File: config.mk
export PLATFORM = asap7
export DESIGN_NAME = dcache_line_adapter
export DESIGN_NICKNAME = d
export VERILOG_FILES = /design/src/rtl/dcache_line_adapter.sv
export SDC_FILE = /design/constraint.sdc
export NUM_CORES = 1
export LEC_CHECK = 0
export BUFFER_PORTS_ARGS = -buffer_cell BUFx2_ASAP7_75t_R
export CAP_MARGIN = 20
export CORE_MARGIN = 1
export CORE_UTILIZATION = 47
export CORNER = BC
export DETAILED_ROUTE_END_ITERATION = 10
export GPL_TIMING_DRIVEN = 0
export PLACE_DENSITY = 0.78
export SYNTH_ARGS = -nofsm -noshare
export SYNTH_HDL_FRONTEND = slang
export SYNTH_SLANG_ARGS = --single-unit
File: constraint.sdc
# times in ps, capacitances in fF
create_clock -name clk -period 2480 [get_ports clk]
set_input_delay 248 -clock clk [delete_from_list [all_inputs] [get_ports clk]]
set_output_delay 248 -clock clk [all_outputs]
set_load 3 [all_outputs]
File: src/rtl/dcache_line_adapter.sv
// dcache_line_adapter
//   Responder for the data cache's DFP line interface. Takes one 256-bit line
//   read or write request at a time and turns it into a BEATS-beat burst of
//   BEAT_W-bit beats on the memory port. It returns a one-cycle dfp_resp
//   pulse when the burst finishes.
//
// Ports
//   clk, rst      clock, asynchronous active-high reset
//   dfp_addr      line address from the cache (byte-in-line bits ignored)
//   dfp_read      line read request, level, held until dfp_resp
//   dfp_write     line write request, level, held until dfp_resp (wins over read)
//   dfp_wdata     writeback line data
//   dfp_rdata     returned line, valid with dfp_resp, held until the next read completes
//   dfp_resp      one-cycle completion pulse
//   bmem_addr     line-aligned burst address
//   bmem_read     burst read request, held until bmem_ready
//   bmem_write    write beat valid
//   bmem_wdata    write beat data
//   bmem_ready    memory accepts the read request / write beat this cycle
//   bmem_rdata    read beat data
//   bmem_rvalid   read beat valid
module dcache_line_adapter #(
  parameter int unsigned BEAT_W = 64,
  parameter int unsigned BEATS  = 4
) (
  input  logic                    clk,
  input  logic                    rst,
  input  logic [31:0]             dfp_addr,
  input  logic                    dfp_read,
  input  logic                    dfp_write,
  input  logic [BEAT_W*BEATS-1:0] dfp_wdata,
  output logic [BEAT_W*BEATS-1:0] dfp_rdata,
  output logic                    dfp_resp,
  output logic [31:0]             bmem_addr,
  output logic                    bmem_read,
  output logic                    bmem_write,
  output logic [BEAT_W-1:0]       bmem_wdata,
  input  logic                    bmem_ready,
  input  logic [BEAT_W-1:0]       bmem_rdata,
  input  logic                    bmem_rvalid
);

  localparam int unsigned LINE_W = BEAT_W * BEATS;
  localparam int unsigned OFF_W  = $clog2(LINE_W / 8);
  localparam int unsigned CNT_W  = (BEATS > 1) ? $clog2(BEATS) : 1;
  localparam logic [CNT_W-1:0] LAST = CNT_W'(BEATS - 1);

  typedef enum logic [2:0] {
    IDLE,
    RD_REQ,
    RD_DATA,
    WR_DATA,
    DONE
  } state_t;

  state_t                       state_q, state_d;
  logic [CNT_W-1:0]             cnt_q;
  logic [31:0]                  addr_q;
  // Shared line buffer: holds the writeback line, or collects read beats.
  logic [BEATS-1:0][BEAT_W-1:0] line_q, line_d;
  logic [LINE_W-1:0]            rdata_q;

  // Byte-in-line address bits are dropped on capture.
  logic unused_addr_bits;
  assign unused_addr_bits = ^dfp_addr[OFF_W-1:0];

  always_ff @(posedge clk or posedge rst) begin
    if (rst) state_q <= IDLE;
    else     state_q <= state_d;
  end

  always_comb begin
    state_d = state_q;
    case (state_q)
      IDLE: begin
        if (dfp_write)     state_d = WR_DATA;
        else if (dfp_read) state_d = RD_REQ;
      end
      RD_REQ:  if (bmem_ready)                   state_d = RD_DATA;
      RD_DATA: if (bmem_rvalid && cnt_q == LAST) state_d = DONE;
      WR_DATA: if (bmem_ready && cnt_q == LAST)  state_d = DONE;
      DONE:    state_d = IDLE;
      default: state_d = IDLE;
    endcase
  end

  // Line buffer with the incoming read beat merged into its slot.
  always_comb begin
    line_d        = line_q;
    line_d[cnt_q] = bmem_rdata;
  end

  always_ff @(posedge clk or posedge rst) begin
    if (rst) begin
      cnt_q   <= '0;
      addr_q  <= '0;
      line_q  <= '0;
      rdata_q <= '0;
    end else begin
      case (state_q)
        IDLE: begin
          if (dfp_write || dfp_read) begin
            addr_q <= {dfp_addr[31:OFF_W], {OFF_W{1'b0}}};
            cnt_q  <= '0;
            if (dfp_write) line_q <= dfp_wdata;
          end
        end
        RD_DATA: begin
          if (bmem_rvalid) begin
            line_q <= line_d;
            cnt_q  <= cnt_q + 1'b1;
            // dfp_rdata only changes when a complete line has arrived.
            if (cnt_q == LAST) rdata_q <= line_d;
          end
        end
        WR_DATA: begin
          if (bmem_ready) cnt_q <= cnt_q + 1'b1;
        end
        default: ;
      endcase
    end
  end

  always_comb begin
    dfp_resp   = (state_q == DONE);
    dfp_rdata  = rdata_q;
    bmem_read  = (state_q == RD_REQ);
    bmem_write = (state_q == WR_DATA);
    bmem_addr  = addr_q;
    bmem_wdata = (state_q == WR_DATA) ? line_q[cnt_q] : '0;
  end

endmodule

# After elaboration in Yosys (flattened, before gate mapping)
# Cells that the tools add are included.
# totals
input_bits	358
reg_bits	544
word_cells	56
output_inout_bits	355
# classes
addsub	1
reduce_logical	12
eq_ne	13
magnitude_cmp	2
muxes	20
# op_table
op	n
$mux 256	3
$pmux 256 s2	1
$bwmux 256	1
$mux 64	3
$bmux 64 s2	1
$demux 64 s2	1
$mux 3	5
$pmux 3 s4	1
$reduce_and 4->1	3
$ne 2x2->1 const B	4
$eq 3x2->1 const B	2
$mux 2	3
$ne 2x1->1 const B	3
$pmux 2 s3	1
$eq 3x1->1 const B	1
$eq 3x3->1 const B	1
$logic_and 1x1->1	3
$logic_not 3->1	1
$lt 2x3->1 const B	1
$ne 3x3->1 const B	1
$reduce_and 3->1	1
$reduce_bool 3->1	1
$add 2x1->2 const B	1
$eq 2x2->1 const B	1
4 further kinds	4

# Depth between registers and ports, before layout
# Gate-level depths: netlist of run 1.
# depth
ltp_word	7
depth_mapped	7
depth_no_buf	4

# Worst setup path before layout of run 1
# No wires, ideal clock.
# synth_path
kind	register -> output
startpoint	register state_q[1]
endpoint	output bmem_wdata[54]
path_stages_with_launch	7
path_slack_ps	2048.5
arrival_ps	183.5
required_time_ps	2232.0
n_path_buf	3
path_cell_list	DFFASRHQNx1 INVx1 BUFx3 AND3x1 BUFx2 BUFx2 OA21x2
# synth_via
elab_chain_len	2
# synth_rtl
item	line	rtl
start, declared	56	state_t state_q, state_d;
start signal, assigned	69	else state_q <= state_d;
$eq 3x2->1	n/a	
net bmem_write	36	output logic bmem_write,
$mux 64	130	bmem_wdata = (state_q == WR_DATA) ? line_q[cnt_q] : '0;
end, declared	37	output logic [BEAT_W-1:0] bmem_wdata,
# The timed path passes the listed nets, and every way through them passes these cells.

# Worst setup path in the final report of run 1
# layout_path
startpoint	register state_q[1]
endpoint	output bmem_wdata[52]
# layout_via
elab_chain_len	2
# layout_rtl
item	line
$eq 3x2->1	130
$mux 64	130
# Every way passes these cells.

==> flow_summary_export.csv, run 1 <==
group,metric,value,unit
status,status,"completed",
timing,clock_skew,8.576,ps
floorplan,fp-row-count,110,
cells_and_area,drive_gt1_frac,0.3928,
clock_tree,clkTransAtPathRegs,14,ps
floorplan,die-area,1012,sq um
global_route,grt_max_degree,61,
floorplan,dieWidth,31.81,microns
timing,relSlewSlack,0.5460,
timing,rsz0062_at_grt,"no",
timing,fmaxAchievable,1761,MHz
timing,setup_viol,0,
logic_synthesis,synth_area_leader_cell,"DFFASRHQNx1",
critical_path,critPathKind,"flip-flop to output pin",
flow_run,cap_violations,0,
drt,drt-wirelength-per-cell,3.251,microns
clock_tree,cts.sinks,544,
drt,drt_iter0_drc,867,
cells_and_area,nets,4481,
placed_design,place_congestion,0.6189,
critical_path,crit_fanout,10,
drt,drc_errors,0,
timing,tightest_slew,145.3,ps
clock_tree,cts_buffers,29,
logic_synthesis,synth_cell_type_count,32,
clock_tree,post_cts_resized,0,
placed_design,place_ws,2000,ps
logic_synthesis,syn_area,417.7,sq um
drt,via_per_inst,8.165,
logic_synthesis,synth.area.top_cells,"DFFASRHQNx1 (49%), AO22x1 (15%), OA21x2 (8.5%)",
critical_path,critical_path_arrival,320,ps
clock_tree,cts_buffer_depth,3,
floorplan,io_pins,713,
hold_path,min_path_type,"flip-flop to flip-flop",
cells_and_area,final_util,0.5843,
global_route,grt_pass1_vias,30990,
drt,drt.antenna.violating_nets,0,
logic_synthesis,synth_top_area_share,0.4938,
critical_path,critPathRequiredTime,2232,ps
timing,hold_slack,46.46,ps
pwr,leakagePower,227.3,nW
timing,slew_viol_final,0,
clock_tree,cts-hold-fix-buffers,0,
placed_design,dp_hpwl,11.31,mm
cells_and_area,multi_input_area,164.6,sq um
pwr,ir_drop,0.001089,V
placed_design,io_buffers,702,
drt,via_count,36100,
timing,layout_setup_ws,1912,ps
global_route,grt_overflow,0,
clock_tree,clk_latency,78,ps
floorplan,start_util,0.4726,
timing,setup_tns,0,ps
clock_tree,htree_levels,1,
floorplan,die_y,31.81,microns
floorplan,coreArea,883.7,sq um
timing,fin_crit,568.0,ps
clock_tree,cts_tree,"built",
cells_and_area,nFillCells,4596,
critical_path,start_kind,"flip-flop",
global_route,grt_usage,0.1640,
logic_synthesis,synth-warning-count,1,
timing,period_share,0.2290,
clock_tree,postCtsSetupBuffers,0,
pwr,powerDensity,3689,nW/um^2
logic_synthesis,syn_area_per_cell,0.1475,sq um
cells_and_area,antennaDiodeCount,0,
timing,hold_viol,0,
logic_synthesis,seq_area_frac_synth,0.4938,
drt,wirelength,14.37,mm
cells_and_area,final-seq-area,206.2,sq um
global_route,grt_pass1_wl,19.87,mm
logic_synthesis,ys_seq_elements,544,
critical_path,end_kind,"output pin",
drt,first_pass_iters,4,
logic_synthesis,syn_inst,2832,
cells_and_area,syn_to_final_growth,23.62,%
clock_tree,cts-root-buf,"BUFx8",
==> per-stage QoR <==
| stage | std cells | instance area [sq um] | power, mW |
|---|---|---|---|
| 6_report | 4421 | 516.3 | 1.905 |
| 3_3_place_gp | 4357 | 500.8 | 1.662 |
| 2_1_floorplan | 3379 | 441.6 | 1.396 |
| 4_1_cts | 4421 | 516.3 | 1.893 |
| 3_5_place_dp | 4368 | 504.4 | 1.652 |
| 5_1_grt | 4421 | 516.3 | 1.952 |
==> critical path, cell delays in order (launching register included) <==
cell	delay (ps)
DFFASRHQNx1	56
INVx1	18
BUFx3	23
AND3x1	27
BUFx2	36
BUFx2	33
OA21x2	21
BUFx2	17
==> cell usage in the layout, fill, tap and decap left out, types with 63 or more instances in the layout <==
master,n
BUFx2,939
INVx1,544
DFFASRHQNx1,544
TIEHIx1,544
AO22x1,492
OA21x2,348
OR5x1,191
NAND2x1,161
OA211x2,131
OR2x2,63
==> state kept, by name (all words and copies together), names as in the netlist <==
name and count:
line_q 256, bmem_addr 27, state_q 3, dfp_rdata 256, cnt_q 2
==> where the power goes <==
group	internal [mW]	switching (mW)	total, mW
registers	0.563	0.0711	0.634
clock network	0.125	0.120	0.245
logic	0.452	0.574	1.03
total	1.14	0.765	1.90
==> final timing paths <==
path | startpoint | end | slack [ps] | depth (start not counted)
worst max-delay path | state_q[1] | bmem_wdata[52] | 1912 | 7
worst min-delay path | line_q[255] | line_q[255] | 46 | 2
worst max register to register | state_q[1] | dfp_rdata[88] | 2218 | 7
worst min register to register | line_q[255] | line_q[255] | 46 | 2
max in group asynchronous | rst | dfp_rdata[188] | 2085 | 7
min in group asynchronous | rst | dfp_rdata[217] | 170 | 2
==> per-layer routing <==
metal | GRT usage | wire [microns]
M4 | 0.07007 | 2557
M7 | 0 | 0
M5 | 0.05003 | 833
M2 | 0.3651 | 4344
M6 | 0 | 3
M3 | 0.3253 | 6634
==> synthesized netlist by cell type, drive strengths merged <==
cell type  number
NAND2         162
AO32            1
DFFASRHQN     544
TIELO           1
OAI21           1
AND3           10
AND4            3
OA211         131
OR5           191
AO22          512
TIEHI           1
AO211           1
OR4             2
OR2            63
AO21            4
OA21          348
AOI22           1
AND2            2
AND5            1
BUF           289
OR3            11
AOI21           1
INV           547
NOR2            5
==> kinds of logic after synthesis <==
group	after synthesis	share of synthesized area
flip-flops	544	0.4938
buffers and inverters	836	0.1120
AND/OR/NAND/NOR	450	0.1083
other	2	0.0002095
AO/OA/AOI/OAI	1000	0.2858
==> cell type report <==
class                           instances  share of cell area
Sequential cell                       544              0.3994
Inverter                              547             0.04645
Timing Repair Buffer                  713              0.1060
Multi-Input combinational cell       1450              0.3187
Tie cell                              549             0.04651
Clock inverter                          9            0.002033
Buffer                                289             0.04422
Clock buffer                           44             0.02109
Tap cell                              276             0.01559
(Power assumes the default switching activity.)
==> inputs of run 2 (changes only) <==
==> constraint.sdc (replaced) <==
# times in ps, capacitances in fF
create_clock -name clk -period 525 [get_ports clk]
set_input_delay 52.5 -clock clk [delete_from_list [all_inputs] [get_ports clk]]
set_output_delay 52.5 -clock clk [all_outputs]
set_load 3 [all_outputs]
==> run 2 against run 1 <==
Routed wire length grew 4.8%. Final cell count grew 11%. Final area grew 7.0%. Worst hold slack lost 43 ps. Total power grew to 4.9 times the previous value. First-iteration DRC count grew 19%. Count of clock-buffer cells in the layout shrank 4. Combinational power grew to 4.9 times the previous value. Flip-flop and latch count is the same. Global-route usage grew 0.81 points.
==> flow_summary_export.csv, run 2 (same netlist as run 1, synthesis figures left out) <==
group,metric,value,unit
status,status,"completed",
pwr,p_int,5.565,mW
floorplan,coreArea,883.7,sq um
placed_design,dpl-instance-area,502.7,sq um
clock_tree,clkTransAtPathRegs,16,ps
timing,setup_viol,0,
floorplan,die_y,31.81,microns
clock_tree,cts_tree,"built",
timing,slew_viol_final,0,
critical_path,cp_top_family,"buffers and inverters",
drt,dr_wl_m4,2.586,mm
timing,hold_viol,0,
timing,period_share,0.7144,
global_route,grt_pass1_vias,34110,
cells_and_area,final_cells,4926,
drt,drt.antenna.violating_nets,0,
drt,drt-wirelength-per-cell,3.057,microns
timing,relSlewSlack,0.07599,
timing,layout_setup_ws,149.9,ps
hold_path,worst_hold_path.num_cells,3,
critical_path,rr_startpoint,"state_q[1]",
timing,tightest_slew,295.7,ps
pwr,seq_power_share,0.324,
pwr,p_total,9.278,mW
clock_tree,cts-root-buf,"BUFx8",
cells_and_area,final_cell_area,552.6,sq um
drt,drc_errors,0,
hold_path,hp-start,"dfp_wdata[20]",
cells_and_area,antennaDiodeCount,0,
pwr,powerDensity,16790,nW/um^2
pwr,leakagePower,248.8,nW
drt,via_per_inst,7.875,
pwr,ir_drop,0.005314,V
floorplan,start_util,0.4726,
clock_tree,post_cts_resized,0,
critical_path,path_cells,"INVx1, BUFx3, AND3x1, BUFx2, BUFx2, OA21x2, BUFx2",
clock_tree,htree_levels,1,
clock_tree,cts_buffers,29,
cells_and_area,final_util,0.6253,
global_route,grt_usage,0.1721,
hold_path,min_path_type,"primary input to flip-flop",
drt,first_pass_iters,4,
critical_path,critPathRequiredTime,473,ps
drt,via_count,38790,
cells_and_area,syn_to_final_growth,32.30,%
global_route,grt_pass1_wl,21.10,mm
hold_path,holdPathEnd,"line_q[20]",
cells_and_area,nets,4987,
critical_path,crit_fanout,10,
critical_path,r2r_end,"line_q[173]",
critical_path,reg2reg_setup_slack,247,ps
pwr,switching_share,0.4002,
floorplan,fp-row-count,110,
critical_path,start_kind,"flip-flop",
cells_and_area,mostFrequentLayoutCell,"BUFx2",
floorplan,dieWidth,31.81,microns
global_route,grt_overflow,0,
critical_path,r2r_cells,7,
critical_path,critPathMaxStageDelay,57,ps
placed_design,dp.cells,4361,
placed_design,io_buffers,702,
timing,setup_tns,0,ps
timing,fmaxAchievable,2666,MHz
drt,wirelength,15.06,mm
drt,wl_m2,4.461,mm
floorplan,die-area,1012,sq um
cells_and_area,final_cell_mix,"BUFx2 (1,446), INVx1 (544), DFFASRHQNx1 (544), TIEHIx1 (544), AO22x1 (492)",
clock_tree,cts_buffer_depth,3,
critical_path,end_kind,"output pin",
floorplan,io_pins,713,
pwr,comb_power_share,0.548,
timing,clock_skew,9.449,ps
flow_run,cap_violations,0,
timing,fin_crit,375.1,ps
global_route,grt_max_degree,122,
placed_design,dp_hpwl,11.23,mm
critical_path,crit_buf_inv,5,
cells_and_area,nFillCells,4352,
pwr,switchingPower,3.713,mW
drt,wl_m3,7.233,mm
critical_path,critPathKind,"flip-flop to output pin",
cells_and_area,drive_gt1_frac,0.4587,
clock_tree,cts.sinks,544,
drt,drt_iter0_drc,1034,
placed_design,place_congestion,0.6207,
critical_path,critPathSlowestCell,"DFFASRHQNx1",
pwr,p_clk_frac,0.128,
critical_path,critical_path_arrival,323,ps
critical_path,cpMostUsedCell,"BUFx2",
clock_tree,clk_latency,80,ps
timing,hold_slack,3.769,ps
timing,rsz0062_at_grt,"no",
placed_design,place_ws,240.5,ps
-- run 2: changes by cell type in the layout (fill, tap and decap cells not counted) --
cell	delta
BUFx8	-5
BUFx16f	-9
INVx4	+1
BUFx12	+5
INVx11	+1
BUFx2	+507
CKINVDCx5p33	-1
INVx5	+2
BUFx24	+4
-- run 2: final cells by class --
type | count | area (sq um) | area share
inverters | 547 | 24.10 | 0.04361
clock buffers | 40 | 10.89 | 0.01971
plain buffers | 289 | 22.83 | 0.04132
multi-input cells | 1450 | 164.6 | 0.2978
flip-flops and latches | 544 | 206.2 | 0.3732
repair buffers | 1219 | 90.82 | 0.1644
clock inverters | 12 | 1.094 | 0.001979
well taps | 276 | 8.048 | 0.01456
tie cells | 549 | 24.01 | 0.04346
-- run 2: worst max-delay path by stage --
stage | from | to | slack [ps] | cells past startpoint
after floorplan | rst | bmem_addr[10] | 128 | 1
after global placement | rst | dfp_rdata[116] | -33 | 2
after detailed placement | state_q[1] | bmem_wdata[53] | 240 | 7
after CTS | state_q[1] | bmem_wdata[47] | 153 | 7
after global routing | state_q[1] | bmem_wdata[47] | 139 | 7
final | state_q[1] | bmem_wdata[53] | 150 | 7
-- run 2: worst min-delay path, cell delays in order --
cell and delay (ps):
BUFx2 13, AO22x1 15, AO22x1 14
-- run 2: what timing repair did --
item / CTS / global route
hold buffers: 504 / 7
setup buffers: 0 / 0
hold endpoints to repair: 404 / 7
-- run 2: metal layers --
layer / track usage / vias to the layer above
M3: 0.3555 / 4353
M5: 0.04662 / 8
M2: 0.3867 / 20820
M1: - / 12980
M7: 0 / -
M6: 0 / 2
M4: 0.05726 / 636
-- run 2: power by group through the flow --
stage / combinational (mW) / clock [mW] / sequential, mW
2_1_floorplan: 3.53 / 0 / 3.01
3_3_place_gp: 4.73 / 0 / 3.05
3_5_place_dp: 4.77 / 0 / 3.03
4_1_cts: 5.00 / 1.18 / 3.00
5_1_grt: 5.24 / 1.22 / 3.03
6_report: 5.09 / 1.19 / 3.00
==> inputs of run 3 (changes only) <==
--- a/config.mk
+++ b/config.mk
@@ -5,6 +5,7 @@
 export SDC_FILE = /design/constraint.sdc
 export NUM_CORES = 1
 export LEC_CHECK = 0
+export ABC_AREA = 1
 export BUFFER_PORTS_ARGS = -buffer_cell BUFx2_ASAP7_75t_R
 export CAP_MARGIN = 20
 export CORE_MARGIN = 1
@@ -12,7 +13,7 @@
 export CORNER = BC
 export DETAILED_ROUTE_END_ITERATION = 10
 export GPL_TIMING_DRIVEN = 0
-export PLACE_DENSITY = 0.78
+export PLACE_DENSITY = 0.79
 export SYNTH_ARGS = -nofsm -noshare
 export SYNTH_HDL_FRONTEND = slang
 export SYNTH_SLANG_ARGS = --single-unit
==> constraint.sdc (replaced) <==
# times in ps, capacitances in fF
create_clock -name clk -period 320 [get_ports clk]
set_input_delay 32 -clock clk [delete_from_list [all_inputs] [get_ports clk]]
set_output_delay 32 -clock clk [all_outputs]
set_load 3 [all_outputs]
==> run 3 against run 2 <==
The flow now finishes with violations (max-slew violations, negative setup slack). Routed wire length up 26%. Final cell count grew 38%. Sequential power grew 57%. Worst setup slack got worse by 170 ps. Largest power group unchanged.
==> flow_summary_export.csv, run 3 <==
group,metric,value,unit
status,status,"complete, but fails checks",
status,failed_checks,"max-slew violations, negative setup slack",
global_route,grt_overflow,0,
critical_path,cpMostUsedCell,"BUFx2",
global_route,grt-busiest-layer,"M2",
cells_and_area,drive_gt1_frac,0.4786,
timing,period_share,1.047,
timing,relSlewSlack,-0.1406,
clock_tree,cts_buffers,31,
logic_synthesis,syn_area_per_cell,0.1325,sq um
cells_and_area,final_cells,6811,
pwr,ir_drop,0.01449,V
global_route,grt_usage,0.1755,
critical_path,critPathSlowestCell,"BUFx24",
placed_design,place_ws,55.32,ps
drt,drt_iter0_drc,910,
timing,rsz0062_at_grt,"yes",
placed_design,place_congestion,0.6289,
clock_tree,cts-root-buf,"BUFx8",
global_route,use_m4,0.07211,
clock_tree,clk_latency,84,ps
cells_and_area,nets,6844,
critical_path,start_kind,"primary input",
floorplan,die-area,1206,sq um
floorplan,start_util,0.4757,
timing,setup_tns,-543.3,ps
drt,via_per_inst,7.304,
drt,drt.antenna.violating_nets,0,
critical_path,critPathKind,"primary input to async pin",
flow_run,cap_violations,0,
clock_tree,cts_buffer_depth,3,
timing,layout_setup_ws,-15.14,ps
pwr,p_total,19.79,mW
drt,via_count,49750,
critical_path,crit_fanout,117,
floorplan,io_pins,713,
pwr,comb_power_share,0.658,
drt,first_pass_iters,5,
pwr,seq_power_share,0.238,
clock_tree,htree_levels,1,
logic_synthesis,syn_inst,3802,
placed_design,io_buffers,702,
logic_synthesis,syn_area,503.6,sq um
critical_path,critPathRequiredTime,421,ps
clock_tree,cts.sinks,544,
drt,drt-wirelength-per-cell,2.793,microns
logic_synthesis,synth_common_cells,"OAI21x1 (710), INVx1 (614), DFFASRHQNx1 (544)",
logic_synthesis,ys_seq_elements,544,
timing,tightest_slew,365.0,ps
cells_and_area,mostFrequentLayoutCell,"BUFx2",
placed_design,dp_hpwl,13.10,mm
critical_path,crit_buf_inv,10,
drt,wirelength,19.03,mm
critical_path,critical_path_arrival,436,ps
cells_and_area,final_cell_mix,"BUFx2 (2,265), OAI21x1 (710), INVx1 (611)",
timing,fin_crit,335.1,ps
pwr,leakagePower,389.6,nW
critical_path,path_cells,"BUFx2, BUFx2, BUFx2, BUFx2, BUFx2, INVx13, BUFx24, BUFx24, BUFx24, BUFx24",
floorplan,die_y,34.73,microns
cells_and_area,syn_to_final_growth,40.21,%
logic_synthesis,ys_dominant_reg_cell,"DFFASRHQNx1",
cells_and_area,final_cell_area,706.1,sq um
global_route,grt_pass1_vias,42900,
clock_tree,clkTransAtPathRegs,15,ps
timing,fmaxAchievable,2984,MHz
timing,clock_skew,9.058,ps
critical_path,cp_top_family,"buffers and inverters",
logic_synthesis,seq_area_frac_synth,0.4095,
timing,hold_viol,0,
cells_and_area,antennaDiodeCount,0,
logic_synthesis,synth-warning-count,1,
floorplan,dieWidth,34.73,microns
pwr,switching_share,0.4669,
drt,drc_errors,0,
floorplan,fp-row-count,120,
hold_path,min_path_type,"primary input to flip-flop",
pwr,powerDensity,28030,nW/um^2
logic_synthesis,synth.area.top_cells,"DFFASRHQNx1 (41%), OAI21x1 (16%), NAND2x1 (9.1%)",
pwr,switchingPower,9.240,mW
logic_synthesis,synth_cell_type_count,26,
timing,setup_viol,66,
pwr,p_int,10.55,mW
clock_tree,cts_tree,"built",
global_route,grt_pass1_wl,25.93,mm
critical_path,critPathMaxStageDelay,53,ps
placed_design,dpl-instance-area,589.3,sq um
pwr,p_clk_frac,0.104,
global_route,grt_max_degree,143,
global_route,use_m3,0.3642,
floorplan,coreArea,1059,sq um
logic_synthesis,ys_async_sr_fraction,1.000,
placed_design,dp.cells,5356,
logic_synthesis,synth_area_leader_cell,"DFFASRHQNx1",
logic_synthesis,yosysMostFrequentCell,"OAI21x1",
logic_synthesis,synth_top_area_share,0.4095,
timing,slew_viol_final,97,
critical_path,end_kind,"async pin",
global_route,gr-usage-m2,0.3866,
==> run 3: changes by cell type after synthesis, moves of 33 or more <==
cell and delta:
AND2x2 +257, AO22x1 -364, AOI21x1 +256, INVx1 +69, NAND2x1 +364, NOR2x1 +33, OA211x2 -131, OA21x2 +36
OAI21x1 +709, OR2x2 -62, OR5x1 -191
==> run 3: layout make-up <==
cell class | count | area, sq um
Tie cell | 549 | 24.01
Tap cell | 301 | 8.777
Fill cell | 4748 | 352.4
Clock inverter | 16 | 1.881
Sequential cell | 544 | 206.2
Buffer | 298 | 26.14
Multi-Input combinational cell | 2339 | 244.7
Inverter | 618 | 27.35
Clock buffer | 41 | 11.24
Timing Repair Buffer | 2105 | 155.7
==> run 3: logic make-up after synthesis <==
group | synth area share
buf+inv | 0.1045
other cells | 0.0001737
simple gates | 0.1455
flops | 0.4095
compound gates | 0.3403
==> run 3: path summary, 6_finish.rpt <==
| path | slack, ps | end | cells past startpoint | startpoint |
|---|---|---|---|---|
| setup reg to reg | 47 | line_q[84] | 10 | state_q[0] |
| setup / recovery | -15 | bmem_addr[14] | 10 | rst |
| max in group clk | 5 | bmem_wdata[32] | 7 | cnt_q[0] |
| hold reg to reg | 47 | line_q[136] | 3 | line_q[136] |
| min in group asynchronous | 10 | line_q[214] | 6 | rst |
| hold / removal | 3 | dfp_rdata[8] | 5 | bmem_rdata[8] |
==> run 3: power by group through the flow <==
| stage | combinational (mW) | clock [mW] | sequential (mW) |
|---|---|---|---|
| floorplan | 8.74 | 0 | 4.68 |
| finish | 13.0 | 2.05 | 4.72 |
| global route | 13.4 | 2.11 | 4.75 |
| global placement | 10.6 | 0 | 4.79 |
| CTS | 12.4 | 2.04 | 4.68 |
| detailed placement | 10.7 | 0 | 4.74 |
==> run 3: layer usage <==
metal | vias up | wire [microns] | share of wire
M7 | - | 22 | 0.0012
M6 | 10 | 14 | 0.00074
M5 | 26 | 721 | 0.038
M4 | 715 | 3414 | 0.18
M3 | 5496 | 9297 | 0.49
M2 | 26530 | 5556 | 0.29
M1 | 16970 | - | -
==> run 3: worst reg2reg max path, stage delays in order, from the launching register on <==
cell         delay, ps
DFFASRHQNx1         43
BUFx6f              20
NAND3x2             25
BUFx2               42
BUFx2               41
AND2x2              22
BUFx2               14
AOI21x1              7
BUFx2               18
OAI21x1              9
BUFx2               14
==> run 3: what timing repair did <==
action	CTS	global route
hold buffers	1085	304
endpoints found under the setup margin	64	62
pin swaps	1	1
endpoints found under the hold margin	621	283
cloned	0	1
setup buffers	6	1
==> run 3: through the flow <==
step	utilization	hold WS (ps)
after global routing	0.6671	-0.7657
final	0.6671	2.765
after global placement	0.5550	45.83
after CTS	0.6447	-25.96
after detailed placement	0.5567	46.33
after floorplan	-	34.92
